## src/rtl/seq_divider4_if.sv

```systemverilog
// rtl/seq_divider4_if.sv - start/operand/result bundle for the sequential divider
interface seq_divider4_if #(
  parameter int W = 4
);
  logic         start;
  logic [W-1:0] x;
  logic [W-1:0] y;
  logic [W-1:0] q;
  logic [W-1:0] r;
  logic         busy;
  logic         done;
  logic         div_zero;

  modport master (
    output start, x, y,
    input  q, r, busy, done, div_zero
  );

  modport slave (
    input  start, x, y,
    output q, r, busy, done, div_zero
  );
endinterface

```

## src/rtl/seq_divider4.sv

```systemverilog
// rtl/seq_divider4.sv - unsigned restoring divider, one quotient bit per clock
module seq_divider4 #(
  parameter int W = 4
) (
  input  logic           clock,
  input  logic           reset,
  seq_divider4_if.slave  bus
);

  localparam int CW = $clog2(W + 1);

  typedef enum logic [1:0] {IDLE, RUN, DONE} state_t;

  state_t         state, state_n;
  logic [W:0]     a, a_n;          // partial remainder, one guard bit
  logic [W-1:0]   qr, qr_n;        // dividend shifting out / quotient shifting in
  logic [W-1:0]   b, b_n;          // captured divisor
  logic [CW-1:0]  count, count_n;
  logic [W-1:0]   q_reg, q_n;
  logic [W-1:0]   r_reg, r_n;
  logic           dz, dz_n;

  logic [W:0]     a_sh;
  logic [W:0]     t;

  // State and datapath registers; reset discards any in-flight division
  always_ff @(posedge clock) begin
    if (reset) begin
      state <= IDLE;
      a     <= '0;
      qr    <= '0;
      b     <= '0;
      count <= '0;
      q_reg <= '0;
      r_reg <= '0;
      dz    <= 1'b0;
    end else begin
      state <= state_n;
      a     <= a_n;
      qr    <= qr_n;
      b     <= b_n;
      count <= count_n;
      q_reg <= q_n;
      r_reg <= r_n;
      dz    <= dz_n;
    end
  end

  // Next state and shift-subtract step; results load only when a division ends
  always_comb begin
    state_n = state;
    a_n     = a;
    qr_n    = qr;
    b_n     = b;
    count_n = count;
    q_n     = q_reg;
    r_n     = r_reg;
    dz_n    = dz;
    a_sh    = {a[W-1:0], qr[W-1]};
    t       = a_sh - {1'b0, b};

    case (state)
      IDLE: begin
        if (bus.start) begin
          if (bus.y != '0) begin
            a_n     = '0;
            qr_n    = bus.x;
            b_n     = bus.y;
            count_n = '0;
            dz_n    = 1'b0;
            state_n = RUN;
          end else begin
            // Divide by zero answers immediately without iterating
            q_n     = '1;
            r_n     = bus.x;
            dz_n    = 1'b1;
            state_n = DONE;
          end
        end
      end
      RUN: begin
        if (!t[W]) begin
          a_n  = t;
          qr_n = {qr[W-2:0], 1'b1};
        end else begin
          a_n  = a_sh;
          qr_n = {qr[W-2:0], 1'b0};
        end
        count_n = count + 1'b1;
        if (count == CW'(W - 1)) begin
          q_n     = qr_n;
          r_n     = a_n[W-1:0];
          state_n = DONE;
        end
      end
      DONE: begin
        state_n = IDLE;
      end
      default: begin
        state_n = IDLE;
      end
    endcase
  end

  assign bus.q        = q_reg;
  assign bus.r        = r_reg;
  assign bus.div_zero = dz;
  assign bus.busy     = (state != IDLE);
  assign bus.done     = (state == DONE);

endmodule

```

## src/flat_wrapper.sv

```systemverilog
// flat-port wrapper written by rule: the top's interface ports become plain ports
module seq_divider4_flat 
#(
  parameter int W = 4
)
  (clock, reset, bus_start, bus_x, bus_y, bus_q, bus_r, bus_busy, bus_done, bus_div_zero);
  seq_divider4_if #(.W(W)) bus_i ();
  input  logic clock;
  input  logic reset;
  input wire logic [$bits(bus_i.start)-1:0] bus_start;
  input wire logic [$bits(bus_i.x)-1:0] bus_x;
  input wire logic [$bits(bus_i.y)-1:0] bus_y;
  output wire logic [$bits(bus_i.q)-1:0] bus_q;
  output wire logic [$bits(bus_i.r)-1:0] bus_r;
  output wire logic [$bits(bus_i.busy)-1:0] bus_busy;
  output wire logic [$bits(bus_i.done)-1:0] bus_done;
  output wire logic [$bits(bus_i.div_zero)-1:0] bus_div_zero;
  assign bus_i.start = bus_start;
  assign bus_i.x = bus_x;
  assign bus_i.y = bus_y;
  assign bus_q = bus_i.q;
  assign bus_r = bus_i.r;
  assign bus_busy = bus_i.busy;
  assign bus_done = bus_i.done;
  assign bus_div_zero = bus_i.div_zero;
  seq_divider4 #(.W(W)) u_core (.clock(clock), .reset(reset), .bus(bus_i));
endmodule
```

## config.mk

```make
export PLATFORM = asap7
export DESIGN_NAME = seq_divider4_flat
export DESIGN_NICKNAME = d
export VERILOG_FILES = /design/src/rtl/seq_divider4_if.sv /design/src/rtl/seq_divider4.sv /design/src/flat_wrapper.sv
export SDC_FILE = /design/constraint.sdc
export NUM_CORES = 1
export LEC_CHECK = 0
export BUFFER_PORTS_ARGS = -buffer_cell BUFx4_ASAP7_75t_R
export CORE_ASPECT_RATIO = 2
export CORE_MARGIN = 0.5
export CORE_UTILIZATION = 61
export CORNER = BC
export DETAILED_ROUTE_END_ITERATION = 6
export PLACE_DENSITY = 0.91
export SYNTH_ARGS = -nofsm -noshare
export SYNTH_HDL_FRONTEND = slang
export SYNTH_SLANG_ARGS = --single-unit
```

## constraint.sdc

```tcl
# times in ps, capacitances in fF
create_clock -name clock -period 485 [get_ports clock]
set_input_delay 121.25 -clock clock [delete_from_list [all_inputs] [get_ports clock]]
set_output_delay 121.25 -clock clock [all_outputs]
set_load 1 [all_outputs]
```

## Word level (Yosys, flattened, before mapping)

Index checks and enable logic that the tools add are counted.

- Bits in registers: 26
- Input port bits: 11
- Output and inout port bits: 11
- Word-level logic and storage cells: 50

- Add/subtract/negate cells: 2
- Equality and inequality tests: 7
- Mux-type cells: 24
- Reductions and logical operators: 9

Operator list:

| cell | count |
|---|---|
| 2-to-1 mux 4 bit | 11 |
| one-hot mux 4 bit (2 select lines) | 4 |
| 2-to-1 mux 2 bit | 3 |
| 2-to-1 mux 3 bit | 2 |
| one-hot mux 3 bit (2 select lines) | 1 |
| AND reduction 3 bit | 2 |
| subtractor 5 x 4 -> 5 bit | 1 |
| inequality test 2 x 1 -> 1 bit (second input constant) | 2 |
| inequality test 2 bit (second input constant) | 2 |
| one-hot mux 2 bit (2 select lines) | 1 |
| AND reduction 2 bit | 2 |
| AND reduction 4 bit | 1 |
| nonzero test 2 bit | 2 |
| nonzero test 4 bit | 1 |
| adder 3 x 1 -> 3 bit (second input constant) | 1 |
| == test 3 x 2 -> 1 bit (second input constant) | 1 |
| == test 2 x 1 -> 1 bit (second input constant) | 1 |
| == test 2 bit (second input constant) | 1 |
| logical NOT 2 bit | 1 |
| 2-to-1 mux 1 bit | 2 |

## Depth between registers and ports, before layout

Gate-level depths: netlist of the first run.

- Depth in word-level cells: 4
- Gate-level depth with buffers: 8
- Depth with buffers taken out: 8

## Least setup slack after synthesis of the first run

No wires, ideal clock.

- Path kind: in2reg
- Start: in bus_y[2]
- End: reg u_core.r_reg[1], in the netlist u_core.bus.r[1]
- Library setup time: 15.1 ps
- Arrival: 247.1 ps
- Data required time: 469.9 ps
- Path slack: 222.8 ps
- Cell stages on the path: 7
- Path buffers: 1
- Cell sequence: OR4x2 -> INVx3 -> AND2x4 -> OR2x2 -> BUFx6f -> OA21x2 -> OA31x2

- Cells in the longest elaborated chain, start to end: 3

Ends and longest elaborated chain:

| element | line | source |
|---|---|---|
| start: declaration | flat_wrapper.sv:12 | `input wire logic [$bits(bus_i.y)-1:0] bus_y;` |
| nonzero test 4 bit | seq_divider4.sv:65 | `if (bus.y != '0) begin` |
| inequality test 2 bit (no source line) | - |  |
| AND reduction 4 bit (no source line) | - |  |
| end signal: assignment | seq_divider4.sv:44 | `r_reg <= r_n;` |
| end: declaration | seq_divider4.sv:20 | `logic [W-1:0] r_reg, r_n;` |

Every way passes these cells.
A chain may end at the register's enable or synchronous reset.

## Worst setup path after layout of the first run

- Start: reg u_core.state[1]
- End: out bus_done

- Cells in the longest elaborated chain, start to end: 1

Ends and longest elaborated chain:

| element | line | source |
|---|---|---|
| start: declaration | seq_divider4.sv:14 | `state_t state, state_n;` |
| start signal: assignment | seq_divider4.sv:38 | `state <= state_n;` |
| == test 2 bit | seq_divider4.sv:109 | `assign bus.done = (state == DONE);` |
| end: declaration | flat_wrapper.sv:16 | `output wire logic [$bits(bus_i.done)-1:0] bus_done;` |

Every way passes these cells.

==> out/metrics.cfg, run 1 <==
[sta]
slew_viol_final=0
setup_viol=0
slew_headroom_pct=74.75
hold_viol_final=0
fmax_ghz=3.744
finalSetupTns_ps=0
fin_crit_sh_pct=55.07
min_period_ps=267.1
tightest_slew_ps=80.79
finalClockSkew_ps=3.201
rsz0062_at_grt=false

[floorplan]
coreArea_um2=32.81
fp.dieW_um=5.132
die_y_um=9.264
io-pin-count=22
row_count=30
design.die.area_um2=47.54
start_util_pct=63.51

[clock_tree]
numCtsBuffers=3
cts_setup_buffers=0
clock-sinks=26
clkLatencyLatePin_ps=38
post_cts_resize_count=0
hold_buffers=0
clk_path_buf_depth=2
cts_max_level=1
root_buffer=BUFx2
cts.clk_slew.worst_paths_ps=32
cts_tree=done

[final_layout]
final_cell_mix=28 x INVx1, 26 x DFFHQNx1, 21 x BUFx4
fin_cells=241
final_common_cell=INVx1
area_growth_pct=17.77
diodes=0
fin_nets=195
layout-drive-gt1-share_pct=38.12

[setup_path]
worst-endpoint-required_ps=364
reg2reg_depth=7
path_max_fanout=5
reg2reg_slack_ps=258
crit_path_end_kind=output pin
worstPathArrival_ps=146
crit_path_start_kind=flip-flop
rr_endpoint=u_core.a[1]$_SDFFE_PP0P_
regToRegStartpoint=u_core.qr[3]$_SDFFE_PP0P_
worst-setup-path-type=flip-flop to output pin

[global_route]
groute.usage.overall_pct=9.486
grt_max_degree=19
grt_pass1_wl_um=591
grt_overflow=0
grt_pass1_vias=1468

[pwr]
p_total_w=0.0001791
power.leakage_nw=14.53
power_density_mw_per_mm2=7300
peakVddDrop_v=0.001863

[min_path]
holdPathEnd=u_core.qr[2]$_SDFFE_PP0P_
hp-start=u_core.qr[2]$_SDFFE_PP0P_
min_delay_path_depth=1
hp-class=flip-flop to flip-flop

[logic_synthesis]
syn_area_um2=20.84
ys_seq_elements=26
yosys.area.top_type_share_pct=36.39
synth_fp_nets=175
synth_cell_types=33
yosysSeqAreaShare_pct=36.39
synth_area_leaders=DFFHQNx1 36%, OA211x2 6.2%, INVx1 5.9%
synth_top_area_cell=DFFHQNx1
yosys_warnings=1
syn-instance-count=162
syn-mean-instance-area_um2=0.1286

[drt]
first_iter_violations=13
m2Wirelength_um=116
wl_um=345
m4_length_um=19
dr_wl_m3_um=199
drtAntennaViolNets=0
wl_per_cell_um=1.432
via_per_inst=6.004
firstDrtPassIters=4
vias=1447
drc=0

[run_status]
status=complete, no violations

[job]
maxCapViolCount=0

[place]
post-dp-hpwl_um=273.6
port_buffers=21
dp.cells=237
globalplace.congestion=0.5588

==> worst max-delay path, cell delays in order, from the launching register on <==
cell,delay [ps]
DFFHQNx1,55
INVx1,17
AND2x2,18
BUFx4,18
==> report_power, final <==
| part | internal (W) | leakage (nW) | switching (W) |
|---|---|---|---|
| clock | 0.0000134 | 0.217 | 0.0000250 |
| sequential | 0.0000871 | 4.24 | 0.00000485 |
| combinational | 0.0000247 | 10.1 | 0.0000239 |
| total | 0.000125 | 14.5 | 0.0000538 |
==> layout make-up <==
class	instances	area, um2
well taps	60	1.750
repair buffers	21	2.143
fillers	192	8.267
inverters	31	1.414
multi-input cells	99	11.31
flip-flops and latches	26	7.582
clock buffers	4	0.3353
==> synth_stat cells <==
cell type,instances
BUFx3,1
BUFx6f,1
FAx1,2
OR4x2,1
INVx2,2
AO21x1,10
BUFx2,4
INVx1,28
AO221x2,2
AOI211x1,3
DFFHQNx1,26
AND3x2,1
INVx3,1
AOI21x1,5
AO221x1,5
OR2x2,1
OA21x2,6
XNOR2x2,2
AND3x4,1
XOR2x2,1
OA31x2,4
OA211x2,11
OR3x1,4
AOI22x1,1
MAJx2,1
NAND2x1,11
AND5x1,2
AND2x4,1
NOR2x1,6
OAI21x1,1
AND2x2,9
AND3x1,7
OR4x1,1
==> worst max-delay path by stage <==
stage                                      start                      endpoint  slack (ps)  cells after the start
finish              u_core.state[1]$_SDFFE_PP0P_                      bus_done         218                      3
global route        u_core.state[1]$_SDFFE_PP0P_                      bus_done         212                      3
CTS                 u_core.state[1]$_SDFFE_PP0P_                      bus_done         217                      3
detailed placement                      bus_y[2]      u_core.a[1]$_SDFFE_PP0P_         199                      6
global placement                        bus_y[2]      u_core.a[2]$_SDFFE_PP0P_         201                      6
floorplan                               bus_y[2]  u_core.bus.r[1]$_SDFFE_PP0P_         223                      7
==> per-layer routing <==
metal  GRT usage [%]  vias to the layer above  share of wire, %
M1                 -                      587                 -
M2             17.99                      785                34
M3             21.93                       67                58
M4             1.587                        8               5.5
M5             3.856                        0               2.6
M6                 0                        0                 0
M7                 0                        -                 0
==> cells by family (layout without fill, tap and decap cells) <==
group	after synthesis	count (layout)	share of synthesized area [%]
DFF	26	26	36.39
AOI/OAI and AO/OA	48	48	29.11
buffers and inverters	37	56	9.307
and+or+nand+nor	45	45	20.29
adders and majority gates	3	3	2.589
xor gates and xnor gates	3	3	2.309
==> stage by stage <==
step / cell area [um2] / util, % / setup WS (ps) / hold slack, ps
after floorplan: 20.83 / - / 222.8 / 40.96
after global placement: 24.20 / 73.78 / 201.3 / 43.00
after detailed placement: 24.20 / 73.78 / 199.1 / 42.70
after CTS: 24.54 / 74.80 / 217.5 / 44.95
after global routing: 24.54 / 74.80 / 212.2 / 46.34
final: 24.54 / 74.80 / 217.9 / 44.40
Note: power is estimated with default switching activity, not from simulation.
==> inputs of run 2 (changes only) <==
--- a/config.mk
+++ b/config.mk
@@ -8,10 +8,10 @@
 export BUFFER_PORTS_ARGS = -buffer_cell BUFx4_ASAP7_75t_R
 export CORE_ASPECT_RATIO = 2
 export CORE_MARGIN = 0.5
-export CORE_UTILIZATION = 61
+export CORE_UTILIZATION = 51
 export CORNER = BC
 export DETAILED_ROUTE_END_ITERATION = 6
-export PLACE_DENSITY = 0.91
+export PLACE_DENSITY = 0.82
 export SYNTH_ARGS = -nofsm -noshare
 export SYNTH_HDL_FRONTEND = slang
 export SYNTH_SLANG_ARGS = --single-unit
==> constraint.sdc (replaced) <==
# times in ps, capacitances in fF
create_clock -name clock -period 235 [get_ports clock]
set_input_delay 58.75 -clock clock [delete_from_list [all_inputs] [get_ports clock]]
set_output_delay 58.75 -clock clock [all_outputs]
set_load 1 [all_outputs]
==> out/metrics.cfg, run 2 (synthesis gave the netlist of run 1 again) <==
[floorplan]
row_count=33  ; +10%
design.die.area_um2=55.40  ; +17%
start_util_pct=52.81  ; -11 points
coreArea_um2=39.45  ; +20%
fp.dieW_um=5.519  ; +7.5%
io-pin-count=22  ; unchanged
die_y_um=10.04  ; +8.4%

[sta]
hold_viol_final=0  ; unchanged
finalClockSkew_ps=3.579  ; +0.3779 ps
finalSetupTns_ps=0  ; unchanged
tightest_slew_ps=79.82  ; -0.9680 ps
slew_headroom_pct=75.06  ; +0.30 points
min_period_ps=220.9
slew_viol_final=0  ; unchanged
setup_viol=0  ; unchanged
fin_crit_sh_pct=94.01
rsz0062_at_grt=false
fmax_ghz=4.526

[global_route]
grt_pass1_wl_um=571  ; -3.4%
grt_max_degree=19  ; unchanged
grt_overflow=0  ; unchanged
grt_pass1_vias=1403  ; -4.4%
groute.usage.overall_pct=8.185  ; -1.3 points

[final_layout]
final_common_cell=INVx1
layout-drive-gt1-share_pct=39.13  ; +1.0 points
area_growth_pct=19.87
diodes=0  ; unchanged
fillers=216  ; +13%
fin_nets=198  ; +1.5%
final_cell_mix=28 x INVx1, 26 x DFFHQNx1, 21 x BUFx4
postLayoutCoreUtil_pct=63.30  ; -11 points

[setup_path]
crit_path_end_kind=flip-flop
cp_top_family=simple AND/OR/NAND/NOR gates
crit_chain=INVx1 -> AND2x2 -> FAx1 -> AO21x1 -> AO221x1 -> NAND2x1 -> AND5x1 -> AO221x2
reg2reg_slack_ps=14  ; -243 ps
rr_endpoint=u_core.a[3]$_SDFFE_PP0P_
worstPathArrival_ps=253  ; +107 ps
timing.critical_path.buf_inv=1  ; -1
slowest_delay_ps=42  ; -12 ps
worst-setup-path-type=flip-flop to flip-flop
cp_slowest_cell=DFFHQNx1
regToRegStartpoint=u_core.b[0]$_SDFFE_PP0P_
worst-endpoint-required_ps=267  ; -97 ps
reg2reg_depth=8  ; +1
crit_path_start_kind=flip-flop
path_max_fanout=5  ; unchanged

[drt]
first_iter_violations=12  ; -1
drtAntennaViolNets=0  ; unchanged
vias=1457  ; +0.69%
firstDrtPassIters=3  ; -1
wl_um=338  ; -2.0%
drc=0  ; unchanged
wl_per_cell_um=1.352  ; -5.6%
via_per_inst=5.828  ; -2.9%

[clock_tree]
clock-sinks=26  ; unchanged
clk_path_buf_depth=2  ; unchanged
numCtsBuffers=3  ; unchanged
root_buffer=BUFx2
cts.clk_slew.worst_paths_ps=33  ; about the same
post_cts_resize_count=0  ; unchanged
hold_buffers=0  ; unchanged
cts_tree=done
cts_max_level=1  ; unchanged
clkLatencyLatePin_ps=38  ; about the same
cts_setup_buffers=0  ; unchanged

[place]
post-dp-hpwl_um=271.4  ; -0.80%
port_buffers=21  ; unchanged
globalplace.congestion=0.5206  ; -6.8%

[pwr]
peakVddDrop_v=0.003761  ; +100%
power.leakage_nw=14.79  ; +1.8%
power_density_mw_per_mm2=14900  ; +100%

[min_path]
hp-start=reset
min_delay_path_depth=2  ; +1
holdPathEnd=u_core.count[1]$_SDFFE_PP0P_
hp-class=input port to flip-flop

[run_status]
status=complete, no violations

[job]
maxCapViolCount=0  ; unchanged

-- run 2: cell type report --
class                           instances  area, um2  share of cell area [%]
Timing Repair Buffer                   24      2.406                   9.632
Clock buffer                            4     0.3353                   1.343
Tap cell                               66      1.925                   7.706
Sequential cell                        26      7.582                   30.36
Inverter                               31      1.414                   5.663
Multi-Input combinational cell         99      11.31                   45.30
-- run 2: how the worst max path moves through the flow --
stage | start | slack [ps] | endpoint | depth (start not counted)
after floorplan | u_core.qr[3]$_SDFFE_PP0P_ | 21 | u_core.a[1]$_SDFFE_PP0P_ | 7
after CTS | u_core.b[0]$_SDFFE_PP0P_ | 14 | u_core.a[3]$_SDFFE_PP0P_ | 8
final | u_core.b[0]$_SDFFE_PP0P_ | 14 | u_core.a[3]$_SDFFE_PP0P_ | 8
after detailed placement | u_core.b[0]$_SDFFE_PP0P_ | 12 | u_core.a[3]$_SDFFE_PP0P_ | 8
after global routing | u_core.b[0]$_SDFFE_PP0P_ | 4 | u_core.a[3]$_SDFFE_PP0P_ | 8
after global placement | u_core.b[0]$_SDFFE_PP0P_ | 12 | u_core.a[3]$_SDFFE_PP0P_ | 8
-- run 2: worst reg2reg max path, stage by stage, from the launching register on --
cell      delay [ps]
DFFHQNx1          42
INVx1             13
AND2x2            19
FAx1              24
AO21x1            22
AO221x1           27
NAND2x1           20
AND5x1            32
AO221x2           17
-- run 2: per-stage QoR --
step	instance area (um2)	instances	setup slack, ps	total power, W	hold slack, ps
after floorplan	20.83	162	20.83	0.0002796	40.96
after global placement	24.64	246	12.06	0.0002977	42.57
after detailed placement	24.64	246	11.69	0.0002990	43.13
after CTS	24.98	250	13.71	0.0003721	38.66
after global routing	24.98	250	4.413	0.0003801	38.69
final	24.98	250	14.07	0.0003721	38.68
-- run 2: power breakdown --
group | switching [W] | internal, W | total [W]
clock | 0.0000518 | 0.0000278 | 0.0000795
sequential | 0.00000838 | 0.000180 | 0.000188
combinational | 0.0000510 | 0.0000533 | 0.000104
total | 0.000111 | 0.000261 | 0.000372
-- run 2: per-layer routing --
metal  track usage (%)  vias up  wire length (um)
M6                   0        0                 0
M7                   0        -                 0
M3               18.63       79               189
M4               1.465        9                23
M1                   -      593                 -
M2               16.55      776               118
M5               2.513        0                 7
==> inputs of run 3 (changes only) <==
--- a/config.mk
+++ b/config.mk
@@ -5,13 +5,14 @@
 export SDC_FILE = /design/constraint.sdc
 export NUM_CORES = 1
 export LEC_CHECK = 0
+export ABC_AREA = 1
 export BUFFER_PORTS_ARGS = -buffer_cell BUFx4_ASAP7_75t_R
 export CORE_ASPECT_RATIO = 2
 export CORE_MARGIN = 0.5
-export CORE_UTILIZATION = 51
+export CORE_UTILIZATION = 52
 export CORNER = BC
 export DETAILED_ROUTE_END_ITERATION = 6
-export PLACE_DENSITY = 0.82
+export PLACE_DENSITY = 0.83
 export SYNTH_ARGS = -nofsm -noshare
 export SYNTH_HDL_FRONTEND = slang
 export SYNTH_SLANG_ARGS = --single-unit
==> out/metrics.cfg, run 3 <==
[pwr]
power.leakage_nw=14.80  ; about the same
power_density_mw_per_mm2=18290  ; +23%
p_total_w=0.0004751  ; +28%
peakVddDrop_v=0.005047  ; +34%

[final_layout]
fin_nets=211  ; +6.6%
multi_input_area_um2=12.22  ; +8.0%
seqCellArea_um2=7.582  ; unchanged
layout-drive-gt1-share_pct=33.50  ; -5.6 points
fillers=215  ; -0.46%
diodes=0  ; unchanged
fin_cells=263  ; +5.2%
final_common_cell=INVx1
area_growth_pct=19.20
final_cell_mix=28 x INVx1, 26 x DFFHQNx1, 22 x AOI21x1

[logic_synthesis]
ys_async_sr_fraction_pct=0  ; unchanged
ys_seq_elements=26  ; unchanged
yosys.area.top_type_share_pct=34.78  ; -1.6 points
syn_area_um2=21.80  ; +4.6%
yosys_warnings=1  ; unchanged
synthFlopType=DFFHQNx1
yosys-top-cells-count=28 x INVx1, 26 x DFFHQNx1, 22 x AOI21x1, 17 x NAND2x1, 14 x OAI21x1
synth_fp_nets=186  ; +6.3%
synth_area_leaders=DFFHQNx1 35%, AOI21x1 12%, OAI21x1 7.5%
syn-instance-count=173  ; +6.8%
synth_cell_types=24  ; -27%
yosysMostFrequentCell=INVx1
synth_top_area_cell=DFFHQNx1
yosysSeqAreaShare_pct=34.78  ; -1.6 points
syn-mean-instance-area_um2=0.1260  ; -2.0%

[clock_tree]
cts_setup_buffers=0  ; unchanged
root_buffer=BUFx2
clkLatencyLatePin_ps=38  ; about the same
cts_tree=done
clock-sinks=26  ; unchanged
clk_path_buf_depth=2  ; unchanged
numCtsBuffers=3  ; unchanged
cts_max_level=1  ; unchanged
hold_buffers=0  ; unchanged
post_cts_resize_count=0  ; unchanged
cts.clk_slew.worst_paths_ps=31  ; -2 ps

[job]
maxCapViolCount=0  ; unchanged

[sta]
finalClockSkew_ps=3.913  ; +0.3338 ps
slew_headroom_pct=67.71  ; -7.3 points
fin_crit_sh_pct=92.50  ; -1.5 points
fin_ws_ps=17.62  ; +3.549 ps
slew_viol_final=0  ; unchanged
fmax_ghz=4.600  ; +1.6%
hold_ws_ps=36.40  ; -2.276 ps
finalSetupTns_ps=0  ; unchanged
tightest_slew_ps=103.3  ; +23.51 ps
hold_viol_final=0  ; unchanged
min_period_ps=217.4  ; -3.549 ps
setup_viol=0  ; unchanged
rsz0062_at_grt=false

[drt]
drtAntennaViolNets=0  ; unchanged
firstDrtPassIters=2  ; -1
drc=0  ; unchanged
wl_per_cell_um=1.331  ; -1.6%
first_iter_violations=3  ; -9
via_per_inst=5.521  ; -5.3%
wl_um=350  ; +3.6%
vias=1452  ; -0.34%

[global_route]
grt_max_degree=18  ; -1
groute.usage.overall_pct=8.814  ; +0.63 points
grt_pass1_vias=1540  ; +9.8%
grt_pass1_wl_um=616  ; +7.9%
grt_overflow=0  ; unchanged

[place]
dp.cells=259  ; +5.3%
globalplace.congestion=0.5134  ; -1.4%
port_buffers=21  ; unchanged
post-dp-hpwl_um=298.9  ; +10%
dpl_worst_slack_ps=19.67  ; +7.980 ps

[setup_path]
crit_path_end_kind=flip-flop
worst-endpoint-required_ps=263  ; -4 ps
reg2reg_depth=11  ; +3
regToRegStartpoint=u_core.qr[3]$_SDFFE_PP0P_
worst-setup-path-type=flip-flop to flip-flop
reg2reg_slack_ps=18  ; +4 ps
crit_path_start_kind=flip-flop
worstPathArrival_ps=245  ; -8 ps
crit_path_end=u_core.bus.r[2]$_SDFFE_PP0P_
path_max_fanout=5  ; unchanged
startpoint=u_core.qr[3]$_SDFFE_PP0P_
rr_endpoint=u_core.bus.r[2]$_SDFFE_PP0P_

[floorplan]
die_y_um=10.16  ; +1.2%
design.die.area_um2=56.65  ; +2.3%
fp.dieW_um=5.578  ; +1.1%
start_util_pct=53.93  ; +1.1 points
row_count=33  ; unchanged
io-pin-count=22  ; unchanged
coreArea_um2=40.42  ; +2.4%

[run_status]
status=complete, no violations

[min_path]
hp-class=input port to flip-flop

run 3: power breakdown:
group | total (W) | leakage [nW] | internal (W) | switching, W
sequential | 0.000211 | 4.22 | 0.000195 | 0.0000163
clock | 0.0000786 | 0.217 | 0.0000278 | 0.0000508
combinational | 0.000185 | 10.4 | 0.0000821 | 0.000103
run 3: layout make-up:
cell class                 instances  area share, %
clock buffer                       4          1.291
inverter                          31          5.499
multi-input combinational        111          47.03
sequential                        26          29.18
tap                               66          7.407
timing repair buffer              25          9.596
run 3: how the worst min path moves through the flow:
stage | depth (start not counted) | slack, ps | to | start
6_report | 2 | 36 | u_core.count[2]$_SDFFE_PP0P_ | reset
3_5_place_dp | 3 | 47 | u_core.bus.r[0]$_SDFFE_PP0P_ | u_core.bus.r[0]$_SDFFE_PP0P_
5_1_grt | 2 | 35 | u_core.a[1]$_SDFFE_PP0P_ | reset
3_3_place_gp | 3 | 47 | u_core.bus.r[2]$_SDFFE_PP0P_ | u_core.bus.r[2]$_SDFFE_PP0P_
2_1_floorplan | 2 | 46 | u_core.bus.q[1]$_SDFFE_PP0P_ | u_core.bus.q[1]$_SDFFE_PP0P_
4_1_cts | 2 | 36 | u_core.count[2]$_SDFFE_PP0P_ | reset
run 3: routing by layer:
metal / routed length (um) / up-vias / GRT usage (%)
M1: - / 602 / -
M2: 101 / 773 / 15.59
M3: 221 / 53 / 21.64
M4: 13 / 24 / 1.285
M5: 14 / 0 / 3.046
M6: 0 / 0 / 0
M7: 0 / - / 0
run 3: cell families after synthesis:
group | Yosys count | share of synthesized area (%)
DFF | 26 | 34.78
xor gates and xnor gates | 2 | 1.472
buffers and inverters | 36 | 9.164
adders and majority gates | 2 | 1.873
AOI/OAI and AO/OA | 59 | 30.10
and+or+nand+nor | 48 | 22.61
run 3: per-stage QoR:
step,utilization [%],instance area [um2]
after floorplan,-,21.80
after global placement,63.46,25.65
after detailed placement,63.46,25.65
after CTS,64.29,25.98
after global routing,64.29,25.98
final,64.29,25.98
run 3: critical path, stage by stage, from the launching register on:
cell and delay, ps:
DFFHQNx1 43, INVx1 13, NOR2x1 11, FAx1 32, INVx1 13, OAI21x1 14
INVx1 10, OAI21x1 14, NAND2x1 20, AOI21x1 14, OAI21x1 12, AOI21x1 11
